<file path="config.mk">
export PLATFORM = ihp-sg13g2
export DESIGN_NAME = uart_rx_cfg
export DESIGN_NICKNAME = d
export VERILOG_FILES = /design/src/rtl/uart_pkg.sv /design/src/rtl/uart_rx_sampler.sv /design/src/rtl/uart_rx_cfg.sv
export SDC_FILE = /design/constraint.sdc
export NUM_CORES = 1
export LEC_CHECK = 0
export BUFFER_PORTS_ARGS = -buffer_cell sg13g2_buf_2
export CORE_ASPECT_RATIO = 0.7
export CORE_MARGIN = 20
export CORE_UTILIZATION = 34
export DETAILED_ROUTE_END_ITERATION = 10
export PLACE_DENSITY = 0.58
export SLEW_MARGIN = 20
export SYNTH_ARGS = -nofsm -noshare
export SYNTH_HDL_FRONTEND = slang
export SYNTH_SLANG_ARGS = --single-unit
</file>
<file path="constraint.sdc">
create_clock -name clk -period 2.28 [get_ports clk]
set_clock_uncertainty 0.2 [all_clocks]
set_input_delay 0.456 -clock clk [delete_from_list [all_inputs] [get_ports clk]]
set_output_delay 0.456 -clock clk [all_outputs]
set_load 0.005 [all_outputs]
</file>
<file path="src/rtl/uart_pkg.sv">
// Shared types for the configurable UART receiver.
// The BREAK state only exists when UART_RX_BREAK_DET_EN is defined.
package uart_pkg;

    localparam int SYNC_STAGES = 2;

`ifdef UART_RX_BREAK_DET_EN
    typedef enum logic [2:0] {IDLE, START, DATA, PARITY, STOP, BREAK} rx_state_t;
`else
    typedef enum logic [2:0] {IDLE, START, DATA, PARITY, STOP} rx_state_t;
`endif

    typedef enum logic [1:0] {PAR_NONE, PAR_ODD, PAR_EVEN} parity_t;

    // 2'b11 is treated the same as 2'b00 (no parity).
    function automatic parity_t decode_parity(input logic [1:0] cfg);
        case (cfg)
            2'b01:   return PAR_ODD;
            2'b10:   return PAR_EVEN;
            default: return PAR_NONE;
        endcase
    endfunction

endpackage

</file>
<file path="src/rtl/uart_rx_sampler.sv">
// Input conditioning for the UART receiver: a 2-flop synchroniser followed by
// a 3-deep vote history that is advanced on every oversample tick.
module uart_rx_sampler
    import uart_pkg::*;
(
    input  logic clk,
    input  logic rst,
    input  logic s_tick,
    input  logic rx,
    output logic rxs,
    output logic vote
);

    logic [SYNC_STAGES-1:0] sync;
    logic [2:0]             hist;

    // Both the synchroniser and the history reset to the idle-high line level.
    always_ff @(posedge clk or posedge rst) begin
        if (rst) begin
            sync <= '1;
            hist <= '1;
        end else begin
            sync <= {sync[SYNC_STAGES-2:0], rx};
            if (s_tick) begin
                hist <= {hist[1:0], sync[SYNC_STAGES-1]};
            end
        end
    end

    assign rxs  = sync[SYNC_STAGES-1];
    assign vote = (hist[0] & hist[1]) | (hist[0] & hist[2]) | (hist[1] & hist[2]);

endmodule

</file>
<file path="src/rtl/uart_rx_cfg.sv">
// Configurable UART receiver with runtime parity/stop selection and a
// valid/ready holding register. Break detection is enabled by UART_RX_BREAK_DET_EN.
module uart_rx_cfg
    import uart_pkg::*;
#(
    parameter int DATA_BITS  = 8,
    parameter int OVERSAMPLE = 16
) (
    input  logic                 clk,
    input  logic                 rst,
    input  logic                 s_tick,
    input  logic                 rx,
    input  logic [1:0]           cfg_parity,
    input  logic                 cfg_stop2,
    output logic [DATA_BITS-1:0] rx_data,
    output logic                 rx_valid,
    input  logic                 rx_ready,
    output logic                 parity_err,
    output logic                 frame_err,
    output logic                 overrun,
    output logic                 rx_break
);

    localparam int TCW = $clog2(OVERSAMPLE);
    localparam int BIW = $clog2(DATA_BITS);
    localparam logic [TCW-1:0] TC_HALF = TCW'(OVERSAMPLE / 2 - 1);
    localparam logic [TCW-1:0] TC_FULL = TCW'(OVERSAMPLE - 1);
    localparam logic [BIW-1:0] BI_LAST = BIW'(DATA_BITS - 1);

    rx_state_t              state, state_next;
    logic [TCW-1:0]         tc;
    logic [BIW-1:0]         bit_idx;
    logic                   stop_idx;
    logic [DATA_BITS-1:0]   shreg;
    parity_t                par_mode;
    logic                   stop2_lat;
    logic                   par_err_int;
    logic                   frame_err_int;
    logic                   rxs;
    logic                   vote;
    logic                   at_half;
    logic                   at_full;
    logic                   complete;

    uart_rx_sampler u_sampler (
        .clk    (clk),
        .rst    (rst),
        .s_tick (s_tick),
        .rx     (rx),
        .rxs    (rxs),
        .vote   (vote)
    );

    assign at_half = s_tick && (tc == TC_HALF);
    assign at_full = s_tick && (tc == TC_FULL);

`ifdef UART_RX_BREAK_DET_EN
    logic par_bit;
    logic is_break;
    logic brk_det;
    // A break is an all-zero frame whose first stop bit is also zero.
    assign is_break = !stop_idx && !vote && (shreg == '0) && !par_bit;
`endif

    always_ff @(posedge clk or posedge rst) begin
        if (rst) begin
            state <= IDLE;
        end else begin
            state <= state_next;
        end
    end

    always_comb begin
        state_next = state;
        complete   = 1'b0;
`ifdef UART_RX_BREAK_DET_EN
        brk_det    = 1'b0;
`endif
        case (state)
            IDLE: begin
                if (s_tick && !rxs) state_next = START;
            end
            START: begin
                if (at_half) state_next = vote ? IDLE : DATA;
            end
            DATA: begin
                if (at_full && (bit_idx == BI_LAST)) begin
                    state_next = (par_mode != PAR_NONE) ? PARITY : STOP;
                end
            end
            PARITY: begin
                if (at_full) state_next = STOP;
            end
            STOP: begin
                if (at_full) begin
`ifdef UART_RX_BREAK_DET_EN
                    if (is_break) begin
                        brk_det    = 1'b1;
                        state_next = BREAK;
                    end else
`endif
                    if (stop_idx || !stop2_lat) begin
                        complete   = 1'b1;
                        state_next = IDLE;
                    end
                end
            end
`ifdef UART_RX_BREAK_DET_EN
            BREAK: begin
                if (s_tick && rxs) state_next = IDLE;
            end
`endif
            default: state_next = IDLE;
        endcase
    end

    // tc restarts on every state change and wraps at each bit centre.
    always_ff @(posedge clk or posedge rst) begin
        if (rst) begin
            tc <= '0;
        end else if (state_next != state) begin
            tc <= '0;
        end else if (s_tick && (state == START || state == DATA ||
                                state == PARITY || state == STOP)) begin
            tc <= (tc == TC_FULL) ? '0 : tc + TCW'(1);
        end
    end

    always_ff @(posedge clk or posedge rst) begin
        if (rst) begin
            bit_idx       <= '0;
            stop_idx      <= 1'b0;
            shreg         <= '0;
            par_mode      <= PAR_NONE;
            stop2_lat     <= 1'b0;
            par_err_int   <= 1'b0;
            frame_err_int <= 1'b0;
`ifdef UART_RX_BREAK_DET_EN
            par_bit       <= 1'b0;
`endif
        end else begin
            case (state)
                IDLE: begin
                    if (s_tick && !rxs) begin
                        par_mode      <= decode_parity(cfg_parity);
                        stop2_lat     <= cfg_stop2;
                        bit_idx       <= '0;
                        stop_idx      <= 1'b0;
                        par_err_int   <= 1'b0;
                        frame_err_int <= 1'b0;
`ifdef UART_RX_BREAK_DET_EN
                        par_bit       <= 1'b0;
`endif
                    end
                end
                DATA: begin
                    if (at_full) begin
                        shreg   <= {vote, shreg[DATA_BITS-1:1]};
                        bit_idx <= bit_idx + BIW'(1);
                    end
                end
                PARITY: begin
                    if (at_full) begin
                        par_err_int <= ((^shreg) ^ vote) != (par_mode == PAR_ODD);
`ifdef UART_RX_BREAK_DET_EN
                        par_bit     <= vote;
`endif
                    end
                end
                STOP: begin
                    if (at_full) begin
                        stop_idx <= 1'b1;
                        if (!vote) frame_err_int <= 1'b1;
                    end
                end
                default: ;
            endcase
        end
    end

    // A pop coinciding with a completion makes room, so the new frame loads.
    always_ff @(posedge clk or posedge rst) begin
        if (rst) begin
            rx_data    <= '0;
            rx_valid   <= 1'b0;
            parity_err <= 1'b0;
            frame_err  <= 1'b0;
            overrun    <= 1'b0;
        end else begin
            overrun <= 1'b0;
            if (complete && (!rx_valid || rx_ready)) begin
                rx_data    <= shreg;
                rx_valid   <= 1'b1;
                parity_err <= par_err_int;
                frame_err  <= frame_err_int | !vote;
            end else if (complete) begin
                overrun <= 1'b1;
            end else if (rx_valid && rx_ready) begin
                rx_valid <= 1'b0;
            end
        end
    end

`ifdef UART_RX_BREAK_DET_EN
    always_ff @(posedge clk or posedge rst) begin
        if (rst) begin
            rx_break <= 1'b0;
        end else begin
            rx_break <= brk_det;
        end
    end
`else
    assign rx_break = 1'b0;
`endif

endmodule

</file>
### Yosys cells after proc, flatten, opt, wreduce, memory -nomap -nowiden

Index checks and enable logic that the tools add are counted.

* register bits after elaboration: 41
* latch bits: 0
* RAM bits: 0
* ROM bits: 0
* input bits: 8
* output and inout bits: 13
* word-level logic and storage cells: 106
* memories: 0

* add/sub/neg operators: 2
* multiply operators: 0
* div/mod/pow operators: 0
* magnitude comparators: 0
* equality and inequality tests: 18
* shifts and indexed selects: 0
* multiplexer cells: 32
* bitwise logic cells: 7
* reduce and logical (&&, ||, !) cells: 31

Operators with widths (number)
* 2-to-1 mux 3 bit: 9
* one-hot mux 3 bit (5 select lines): 1
* 2-to-1 mux 1 bit: 13
* 2-to-1 mux 4 bit: 3
* nonzero test 2 bit: 6
* inequality test 2 bit, second input constant: 5
* AND reduction 3 bit: 3
* parity 8 bit: 1
* logical AND 1 bit: 7
* == test 3 x 2 -> 1 bit, second input constant: 2
* == test 3 bit, second input constant: 2
* one-hot mux 1 bit (2 select lines): 3
* one-hot mux 3 bit (2 select lines): 1
* AND reduction 2 bit: 3
* logical OR 1 bit: 5
* adder 4 x 1 -> 4 bit, second input constant: 1
* == test 2 x 1 -> 1 bit, second input constant: 2
* == test 4 x 3 -> 1 bit, second input constant: 1
* == test 4 bit, second input constant: 1
* logical NOT 1 bit: 4
* one-hot mux 2 bit (2 select lines): 1
* AND reduction 4 bit: 1
* adder 3 x 1 -> 3 bit, second input constant: 1
* AND 1 bit: 3
* 9 further kinds: 11

### Longest topological paths before layout

Gate-level depths: netlist of the first run.

* depth in word-level cells: 8
* mapped depth: 7
* mapped depth without buffers: 5

### Hierarchy

From an unflattened synthesis of the first run, not the netlist that was laid out.

* cells, all modules: 175
* area, all modules: 3523.6 sq um

By module, submodules not included
* uart_rx_cfg: times used 1, cells an instance 162, area each 3186.1 sq um
* uart_rx_sampler: times used 1, cells an instance 13, area each 337.5 sq um

### Least setup slack after synthesis of the first run

OpenSTA, ideal clock, no wires.

* path kind: input-to-reg
* start: input s_tick
* end: register rx_data[7]
* data arrival time: 1.328 ns
* setup slack: 0.630 ns
* stages on the path: 7
* buffers on the path: 2
* path through: buf_16 > nand4_1 > nor2_2 > nand4_1 > nor2b_2 > buf_8 > mux2_1

* longest elaborated chain between the ends: 4

Ends and longest elaborated chain
* start, declared: RTL line uart_rx_cfg.sv:11 `input logic s_tick,`
* logical AND 1 bit: RTL line uart_rx_cfg.sv:55 `assign at_full = s_tick && (tc == TC_FULL);`
* 2-to-1 mux 1 bit: RTL line uart_rx_cfg.sv:95 `if (at_full) begin`
* 2-to-1 mux 1 bit: RTL line uart_rx_cfg.sv:79 `case (state)`
* logical AND 1 bit: RTL line uart_rx_cfg.sv:191 `if (complete && (!rx_valid || rx_ready)) begin`
* end signal, assigned: RTL line uart_rx_cfg.sv:192 `rx_data <= shreg;`
* end, declared: RTL line uart_rx_cfg.sv:15 `output logic [DATA_BITS-1:0] rx_data,`

Every way passes these cells.
A chain may end at the register's enable or synchronous reset.

### Final worst setup path of the first run

* start: register state[2]
* end: register shreg[4]

* longest elaborated chain between the ends: 2

Ends and longest elaborated chain
* start, declared: RTL line uart_rx_cfg.sv:30 `rx_state_t state, state_next;`
* start signal, assigned: RTL line uart_rx_cfg.sv:69 `state <= state_next;`
* == test 3 x 2 -> 1 bit: RTL line uart_rx_cfg.sv:142 `case (state)`
* AND reduction 2 bit (no source line)
* end signal, assigned: RTL line uart_rx_cfg.sv:158 `shreg <= {vote, shreg[DATA_BITS-1:1]};`
* end, declared: RTL line uart_rx_cfg.sv:34 `logic [DATA_BITS-1:0] shreg;`

Every way passes these cells.

==> results.json, run 1 <==
{
  "wl_metal2_um": 2432,
  "fp.dieW_um": 161.7,
  "pre_cts_ws_ns": 0.4195,
  "placed_cell_area_um2": 3672,
  "slowest_stage": "and4_1",
  "grt_overflow": 0,
  "seq_power_share_pct": 67.1,
  "timing_hold_violations_final": 0,
  "status": "finished clean",
  "yosys.area.top_type": "dfrbpq_1",
  "power.density_nw_per_um2": 439.7,
  "timing.fmax_mhz": 610.4,
  "wl_metal3_um": 2696,
  "worstPathCellList": "buf_1, nor2b_1, and4_1, buf_1, mux2_1",
  "dr.pass1.iters": 4,
  "clock-sinks": 41,
  "antenna_found_initial": 0,
  "numCtsBuffers": 9,
  "clockBufferDepth": 2,
  "drv_fanout": 0,
  "drive_gt1_share_pct": 15.42,
  "synthToLayoutAreaGrowth_pct": 9.475,
  "yosysTopAreaCellShare_pct": 57.00,
  "rsz0062_at_grt": "false",
  "yosysMostFrequentCell": "dfrbpq_1",
  "tns_ns": 0,
  "total_power_mw": 1.696,
  "metal4_length_um": 4,
  "yosys_register_bits": 41,
  "drt-wirelength-per-cell_um": 23.99,
  "drv_cap": 0,
  "viasPerCell": 5.995,
  "slew_violations": 0,
  "grtUsageTotal_pct": 3.795,
  "critPathTopFamily": "simple AND/OR/NAND/NOR gates",
  "power.switching_mw": 0.3503,
  "ir_worst_vdd_uv": 3595,
  "die-area_um2": 20240,
  "clkPwrFrac_pct": 18.9,
  "setup_violations": 0,
  "syn_area_um2": 3524,
  "ys_top_cells_by_count": "41 x dfrbpq_1, 19 x mux2_1, 13 x nor2_1, 12 x nand2_1",
  "power.internal_mw": 1.345,
  "setup_ws_ns": 0.6417,
  "drtIter0Drc": 54,
  "tritoncts": "built",
  "p_leak_nw": 377.5,
  "grt_max_degree": 9,
  "ioPinCount": 21,
  "h-tree-depth": 3,
  "worst_ep_arrival_time_ns": 1.55,
  "ys_seq_area_share_pct": 57.00,
  "cts_setup_buffers": 0,
  "synthCells": 173,
  "gp_congestion": 0.4829,
  "final_util_pct": 40.02,
  "first_global_vias": 1459,
  "switching_share_pct": 20.65,
  "finalNetCount": 217,
  "drt-total-wl_um": 5134,
  "drc_errors": 0,
  "power_frac_comb_pct": 14.0,
  "rows": 21,
  "drtAntennaViolNets": 0,
  "hold_path.class": "reg2reg",
  "clk_latency_ns": 0.23,
  "placed_cells": 197,
  "worst-path-max-fanout": 8,
  "slew_headroom_pct": 88.62,
  "post-route-min-period_ns": 1.638,
  "tightest_slew_ns": 0.2853,
  "synth.avg_cell_area_um2": 20.37,
  "period_share_pct": 71.86,
  "cts.clk_slew.worst_paths_ns": 0.04,
  "tap_cells": 0,
  "path_buf_inv": 2,
  "max_stage_delay_ns": 0.35,
  "fillCellCount": 597,
  "dp_hpwl_um": 3845,
  "stdcell_count": 214,
  "crit_type": "reg2reg",
  "fin_area_um2": 3857,
  "die_h_um": 125.2,
  "yosysUniqueCellTypes": 29,
  "start_util_pct": 36.55,
  "synth-main-ff-cell": "dfrbpq_1",
  "crit_top_cell": "buf_1",
  "synth_area_leaders": "dfrbpq_1 57%, mux2_1 9.8%, xnor2_1 3.7%",
  "n_antenna_cell": 0,
  "core-area_um2": 9640,
  "synth_warnings": 1,
  "start_kind": "flip-flop",
  "num_vias": 1283,
  "cts-root-buf": "buf_4",
  "hold_slack_ns": 0.08623,
  "synthesis.nets": 181,
  "cts_resized": 0,
  "io_buffers": 19,
  "end_kind": "flip-flop",
  "grt_pass1_wl_um": 8596,
  "required_ns": 2.19
}
-- cell families (layout without fill, tap and decap cells) --
| group | after synthesis | in the layout | synth area share [%] |
|---|---|---|---|
| AOI/OAI and AO/OA | 20 | 20 | 5.510 |
| muxes | 22 | 22 | 11.48 |
| other | 1 | 1 | 0.2060 |
| DFF | 41 | 41 | 57.00 |
| buffers and inverters | 13 | 54 | 4.068 |
| and+or+nand+nor | 62 | 62 | 15.96 |
| xor gates and xnor gates | 14 | 14 | 5.767 |
-- power groups by stage --
stage | logic [mW] | clock network (mW) | registers, mW
finish | 0.238 | 0.321 | 1.14
global route | 0.271 | 0.358 | 1.15
CTS | 0.240 | 0.328 | 1.14
detailed placement | 0.237 | 0 | 1.15
global placement | 0.232 | 0 | 1.15
floorplan | 0.192 | 0 | 1.14
-- repair_timing --
item | 4_1_cts | 5_1_grt
hold buffers | 1 | 0
hold endpoints to repair | 1 | 0
setup endpoints to repair | 0 | 0
-- flip-flops by register name, indices dropped and copies added (netlist names) --
name,cells
shreg,8
rx_valid,1
u_sampler.hist,3
overrun,1
par_err_int,1
state,3
rx_data,8
frame_err_int,1
stop2_lat,1
tc,4
bit_idx,3
parity_err,1
par_mode,2
stop_idx,1
frame_err,1
u_sampler.sync,2
-- layout by cell type, fill, tap and decap left out, types with 2 or more instances in the layout --
master / count
mux2_2: 3
buf_1: 12
inv_1: 13
and3_1: 3
buf_4: 9
buf_2: 19
o21ai_1: 9
xor2_1: 5
nor3_1: 3
a21o_1: 2
a21oi_1: 8
nand3_1: 7
and4_1: 2
xnor2_1: 9
nor2_1: 13
nor2b_1: 5
nand2_1: 12
nand3b_1: 2
mux2_1: 19
dfrbpq_1: 41
nand4_1: 5
nand2b_1: 6
-- final cells by class --
| cell class | count | area [um^2] | share of cell area (%) |
|---|---|---|---|
| sequential | 41 | 2009 | 52.07 |
| tie | 1 | 7.258 | 0.1881 |
| inverter | 6 | 32.66 | 0.8467 |
| clock inverter | 7 | 38.10 | 0.9878 |
| multi-input combinational | 118 | 1364 | 35.37 |
| timing repair buffer | 32 | 275.8 | 7.150 |
| clock buffer | 9 | 130.6 | 3.387 |
-- final timing paths --
check                         startpoint       endpoint  slack (ns)  cells after the start
setup / recovery                state[2]       shreg[4]        0.64                      5
max in group asynchronous            rst          tc[0]        1.22                      3
hold / removal             frame_err_int  frame_err_int        0.09                      2
setup reg to reg                state[2]       shreg[4]        0.64                      5
min in group asynchronous            rst       shreg[1]        0.36                      2
hold reg to reg            frame_err_int  frame_err_int        0.09                      2
-- per-layer routing --
layer	GRT usage [%]	share of wire (%)	vias up
Metal1	-	-	704
Metal2	8.113	47	577
Metal3	7.147	53	2
Metal4	0	0.078	0
Metal5	0	0	-
-- worst min-delay path, cell delays in order, from the launching register on --
cell and delay, ns:
dfrbpq_1 0.18, a21oi_1 0.05, nor2_1 0.03
(Power assumes the default switching activity.)
==> inputs of run 2 (changes only) <==
Clock period 2.28 ns to 1.6 ns, I/O delays scaled along.
==> run 2 against run 1 <==
The flow now finishes with violations (negative hold slack). Register-to-register slack got worse by 0.47 ns. Worst hold slack got worse by 0.089 ns. Sequential cell count unchanged. Critical path depth increased by 1. Critical path type unchanged. Critical endpoint is now rx_data[1].
==> results.json, run 2 (same netlist as run 1, synthesis figures left out) <==
{
  "drive_gt1_share_pct": 16.22,
  "dr.pass1.iters": 3,
  "required_ns": 1.52,
  "finalNetCount": 225,
  "p_leak_nw": 373.9,
  "ioPinCount": 21,
  "tns_ns": 0,
  "cts_setup_buffers": 0,
  "first_global_vias": 1410,
  "grt_overflow": 0,
  "seq_power_share_pct": 67.1,
  "io_buffers": 19,
  "top_regs": "rx_data (8), shreg (8), tc (4)",
  "fp.dieW_um": 161.7,
  "rsz0062_at_grt": "false",
  "critPathTopFamily": "simple AND/OR/NAND/NOR gates",
  "clkPwrFrac_pct": 18.9,
  "viasPerCell": 5.716,
  "drc_errors": 0,
  "core-area_um2": 9640,
  "post-route-min-period_ns": 1.430,
  "power_frac_comb_pct": 14.0,
  "end_kind": "flip-flop",
  "hold_path.class": "reg2reg",
  "grt_pass1_wl_um": 8251,
  "clk_latency_ns": 0.23,
  "worst_ep_arrival_time_ns": 1.35,
  "clockBufferDepth": 2,
  "tap_cells": 0,
  "grt_max_degree": 9,
  "final_util_pct": 41.13,
  "timing_hold_violations_final": 1,
  "period_share_pct": 89.37,
  "dp_hpwl_um": 3871,
  "grtUsageTotal_pct": 3.702,
  "layout_common_cells": "41 x dfrbpq_1, 19 x mux2_1, 19 x buf_2",
  "n_antenna_cell": 0,
  "hold_slack_ns": -0.002468,
  "numCtsBuffers": 9,
  "crit_top_cell": "nand4_1",
  "slowest_stage": "dfrbpq_1",
  "start_kind": "flip-flop",
  "worst-path-max-fanout": 8,
  "status": "finished with violations",
  "tritoncts": "built",
  "h-tree-depth": 3,
  "setup_ws_ns": 0.1701,
  "gp_congestion": 0.4822,
  "final_common_cell": "dfrbpq_1",
  "drt-total-wl_um": 5066,
  "drv_cap": 0,
  "timing.fmax_mhz": 699.4,
  "drv_fanout": 0,
  "r2r_start": "tc[0]",
  "drt-wirelength-per-cell_um": 22.82,
  "ir_worst_vdd_uv": 7291,
  "violations": "negative hold slack",
  "slew_violations": 0,
  "cts-root-buf": "buf_4",
  "path_buf_inv": 1,
  "setup_violations": 0,
  "drtAntennaViolNets": 0,
  "start_util_pct": 36.55,
  "cts.clk_slew.worst_paths_ns": 0.04,
  "die-area_um2": 20240,
  "drtIter0Drc": 46,
  "tightest_slew_ns": 0.2332,
  "die_h_um": 125.2,
  "synthToLayoutAreaGrowth_pct": 12.51,
  "power.density_nw_per_um2": 612.8,
  "switching_share_pct": 20.68,
  "clock-sinks": 41,
  "crit_type": "reg2reg",
  "max_stage_delay_ns": 0.24,
  "pre_cts_ws_ns": 0.03583,
  "num_vias": 1269,
  "power.internal_mw": 1.927,
  "slew_headroom_pct": 90.70,
  "worstPathCellList": "nand4_1, nor2_2, nand4_1, nor2b_2, buf_8, mux2_1",
  "total_power_mw": 2.429,
  "hp-start": "u_sampler.sync[0]",
  "crit_path_start": "tc[0]",
  "rows": 21,
  "power.switching_mw": 0.5024,
  "antenna_found_initial": 0
}
==> run 2: changes by cell type in the layout (fill, tap and decap cells not counted) <==
cell,previous run,this run
buf_8,0,3
buf_1,12,17
==> run 2: power groups by stage <==
stage	combinational [mW]	clock [mW]	sequential, mW
2_1_floorplan	0.274	0	1.62
3_3_place_gp	0.336	0	1.65
3_5_place_dp	0.337	0	1.65
4_1_cts	0.341	0.474	1.63
5_1_grt	0.380	0.512	1.64
6_report	0.340	0.460	1.63
==> run 2: per-stage QoR <==
| stage | std cells | instance area (um^2) |
|---|---|---|
| global placement | 205 | 3779 |
| floorplan | 173 | 3524 |
| CTS | 222 | 3964 |
| finish | 222 | 3964 |
| global route | 222 | 3964 |
| detailed placement | 205 | 3779 |
==> run 2: final cells by class <==
class | instances | area (um^2)
Tie cell | 1 | 7.258
Clock buffer | 9 | 130.6
Timing Repair Buffer | 40 | 382.8
Multi-Input combinational cell | 118 | 1364
Fill cell | 587 | 5675
Inverter | 6 | 32.66
Sequential cell | 41 | 2009
Clock inverter | 7 | 38.10
==> run 2: timing repair <==
action,4_1_cts,5_1_grt
resized for setup,0,0
hold endpoints to repair,1,0
hold buffers,1,0
==> run 2: worst paths after layout <==
check,end,slack [ns],depth (start not counted)
setup / recovery,rx_data[1],0.17,6
hold / removal,u_sampler.sync[1],-0.002,0
setup reg to reg,rx_data[1],0.17,6
hold reg to reg,u_sampler.sync[1],-0.002,0
max in group asynchronous,parity_err,0.66,4
min in group asynchronous,par_mode[1],0.16,2
==> run 2: per-layer routing <==
metal	vias up	wire [um]	track usage (%)
Metal3	0	2705	7.043
Metal5	-	0	0
Metal1	715	-	-
Metal4	0	0	0
Metal2	554	2361	7.819
==> inputs of run 3 (changes only) <==
Settings changed: SYNTH_HIERARCHICAL set to 1.
==> run 3 against run 2 <==
The flow now finishes without violations. Die area is the same. Total power shrank 1.5%. Clock power is essentially flat. Maximum frequency shrank 1.9%. Synthesized area is the same. Critical endpoint is now tc[2]. Largest power group unchanged.
==> results.json, run 3 <==
{
  "slowest_stage": "dfrbpq_1",
  "ys_seq_area_share_pct": 57.00,
  "fin_area_um2": 4052,
  "n_antenna_cell": 0,
  "yosysMostFrequentCell": "dfrbpq_1",
  "drtIter0Drc": 94,
  "drc_errors": 0,
  "drive_gt1_share_pct": 15.02,
  "antenna_found_initial": 0,
  "tritoncts": "built",
  "die_h_um": 125.2,
  "ys_top_cells_by_count": "41 x dfrbpq_1, 23 x mux2_1, 14 x xnor2_1, 11 x o21ai_1",
  "die-area_um2": 20240,
  "r2r_start": "tc[1]",
  "end_kind": "flip-flop",
  "yosys.area.top_type": "dfrbpq_1",
  "crit_top_cell": "buf_2",
  "grt_overflow": 0,
  "drt-wirelength-per-cell_um": 22.76,
  "placed_cell_area_um2": 3850,
  "layout_common_cells": "41 x dfrbpq_1, 23 x mux2_1, 23 x buf_1",
  "final_common_cell": "dfrbpq_1",
  "numCtsBuffers": 9,
  "io_buffers": 19,
  "status": "finished clean",
  "fp.dieW_um": 161.7,
  "tightest_slew_ns": 0.2288,
  "wl_metal3_um": 2872,
  "period_share_pct": 91.05,
  "synth-main-ff-cell": "dfrbpq_1",
  "metal4_length_um": 3,
  "syn_area_um2": 3524,
  "rows": 21,
  "grt_max_degree": 9,
  "worst_ep_arrival_time_ns": 1.39,
  "grtUsageTotal_pct": 3.928,
  "max_stage_delay_ns": 0.22,
  "fillCellCount": 592,
  "start_util_pct": 36.55,
  "synth.avg_cell_area_um2": 20.13,
  "synthesis.nets": 183,
  "core-area_um2": 9640,
  "crit_path_start": "tc[1]",
  "reg2reg_slack_ns": 0.14,
  "ioPinCount": 21,
  "synthCells": 175,
  "hp-start": "cfg_parity[1]",
  "gp_congestion": 0.4802,
  "tns_ns": 0,
  "tap_cells": 0,
  "slew_headroom_pct": 90.88,
  "required_ns": 1.53,
  "first_global_vias": 1426,
  "crit_type": "reg2reg",
  "num_vias": 1298,
  "cts.clk_slew.worst_paths_ns": 0.05,
  "drt-total-wl_um": 5303,
  "placed_cells": 215,
  "clockBufferDepth": 2,
  "hold_path.class": "in2reg",
  "viasPerCell": 5.571,
  "cts-root-buf": "buf_4",
  "yosysTopAreaCellShare_pct": 57.00,
  "yosys_register_bits": 41,
  "stdcell_count": 233,
  "ir_worst_vdd_uv": 7466,
  "power.density_nw_per_um2": 590.9,
  "timing_hold_violations_final": 0,
  "worstPathCellList": "and4_1, buf_2, nand2_1, o21ai_1, a221oi_1, buf_2, and2_1",
  "drtAntennaViolNets": 0,
  "rsz0062_at_grt": "false",
  "finalNetCount": 236,
  "hold_slack_ns": 0.06642,
  "yosysUniqueCellTypes": 28,
  "top_regs": "rx_data (8), shreg (8), tc (4)",
  "grt_pass1_wl_um": 8704,
  "setup_violations": 0,
  "start_kind": "flip-flop",
  "dp_hpwl_um": 4033,
  "wl_metal2_um": 2427,
  "drv_fanout": 0,
  "h-tree-depth": 3,
  "cts_resized": 0,
  "drv_cap": 0,
  "post-route-min-period_ns": 1.457,
  "clock-sinks": 41,
  "synth_warnings": 4,
  "slew_violations": 0,
  "synth_area_leaders": "dfrbpq_1 57%, mux2_1 12%, xnor2_1 5.8%",
  "clk_latency_ns": 0.23,
  "synthToLayoutAreaGrowth_pct": 14.98,
  "timing.fmax_mhz": 686.4,
  "dr.pass1.iters": 4,
  "p_leak_nw": 367.0,
  "worst-path-max-fanout": 6
}
## run 3: final cells by class
cell class              instances  area [um^2]  share of cell area [%]
multi-input cells             118         1377                   33.99
repair buffers                 49        446.3                   11.02
flip-flops and latches         41         2009                   49.57
inverters                       8        43.55                   1.075
clock inverters                 7        38.10                  0.9404
tie cells                       1        7.258                  0.1791
clock buffers                   9        130.6                   3.224
## run 3: kinds of logic after synthesis
| family | share of synthesized area (%) |
|---|---|
| compound gates | 6.179 |
| simple gates | 14.88 |
| flops | 57.00 |
| buf+inv | 3.708 |
| xor+xnor | 6.179 |
| other cells | 0.2060 |
| mux | 11.84 |
## run 3: path summary, 6_finish.rpt
kind | end | cells past startpoint
min | par_mode[1] | 3
min reg2reg | par_err_int | 2
max reg2reg | tc[2] | 7
max | tc[2] | 7
min in group asynchronous | u_sampler/sync[1] | 2
max in group asynchronous | overrun | 4
## run 3: through the flow
step	total power [mW]	util, %	worst slack (ns)
after CTS	2.409	42.03	0.1219
final	2.394	42.03	0.1431
after global routing	2.503	42.03	0.009209
after floorplan	1.837	-	0.1032
after global placement	1.943	39.94	-0.003742
after detailed placement	1.944	39.94	-0.03301
## run 3: repair_timing
item	CTS	global route
setup buffers	0	0
endpoints found under the hold margin	2	0
hold buffers	2	0
## run 3: power by group
group | total (mW) | internal [mW] | switching (mW)
clock | 0.463 | 0.220 | 0.243
combinational | 0.346 | 0.172 | 0.174
sequential | 1.58 | 1.53 | 0.0571
total | 2.39 | 1.92 | 0.474
## run 3: critical path, delay by kind of cell (launching register included)
family                 cells  cell delay (ns)
AND/OR/NAND/NOR            3             0.40
AO/OA/AOI/OAI              2             0.29
buffers and inverters      2             0.24
flip-flops                 1             0.22
## run 3: per-layer routing
metal | track usage, % | share of wire [%] | vias up
Metal2 | 8.045 | 46 | 559
Metal5 | 0 | 0 | -
Metal1 | - | - | 736
Metal3 | 7.664 | 54 | 3
Metal4 | 0 | 0.057 | 0
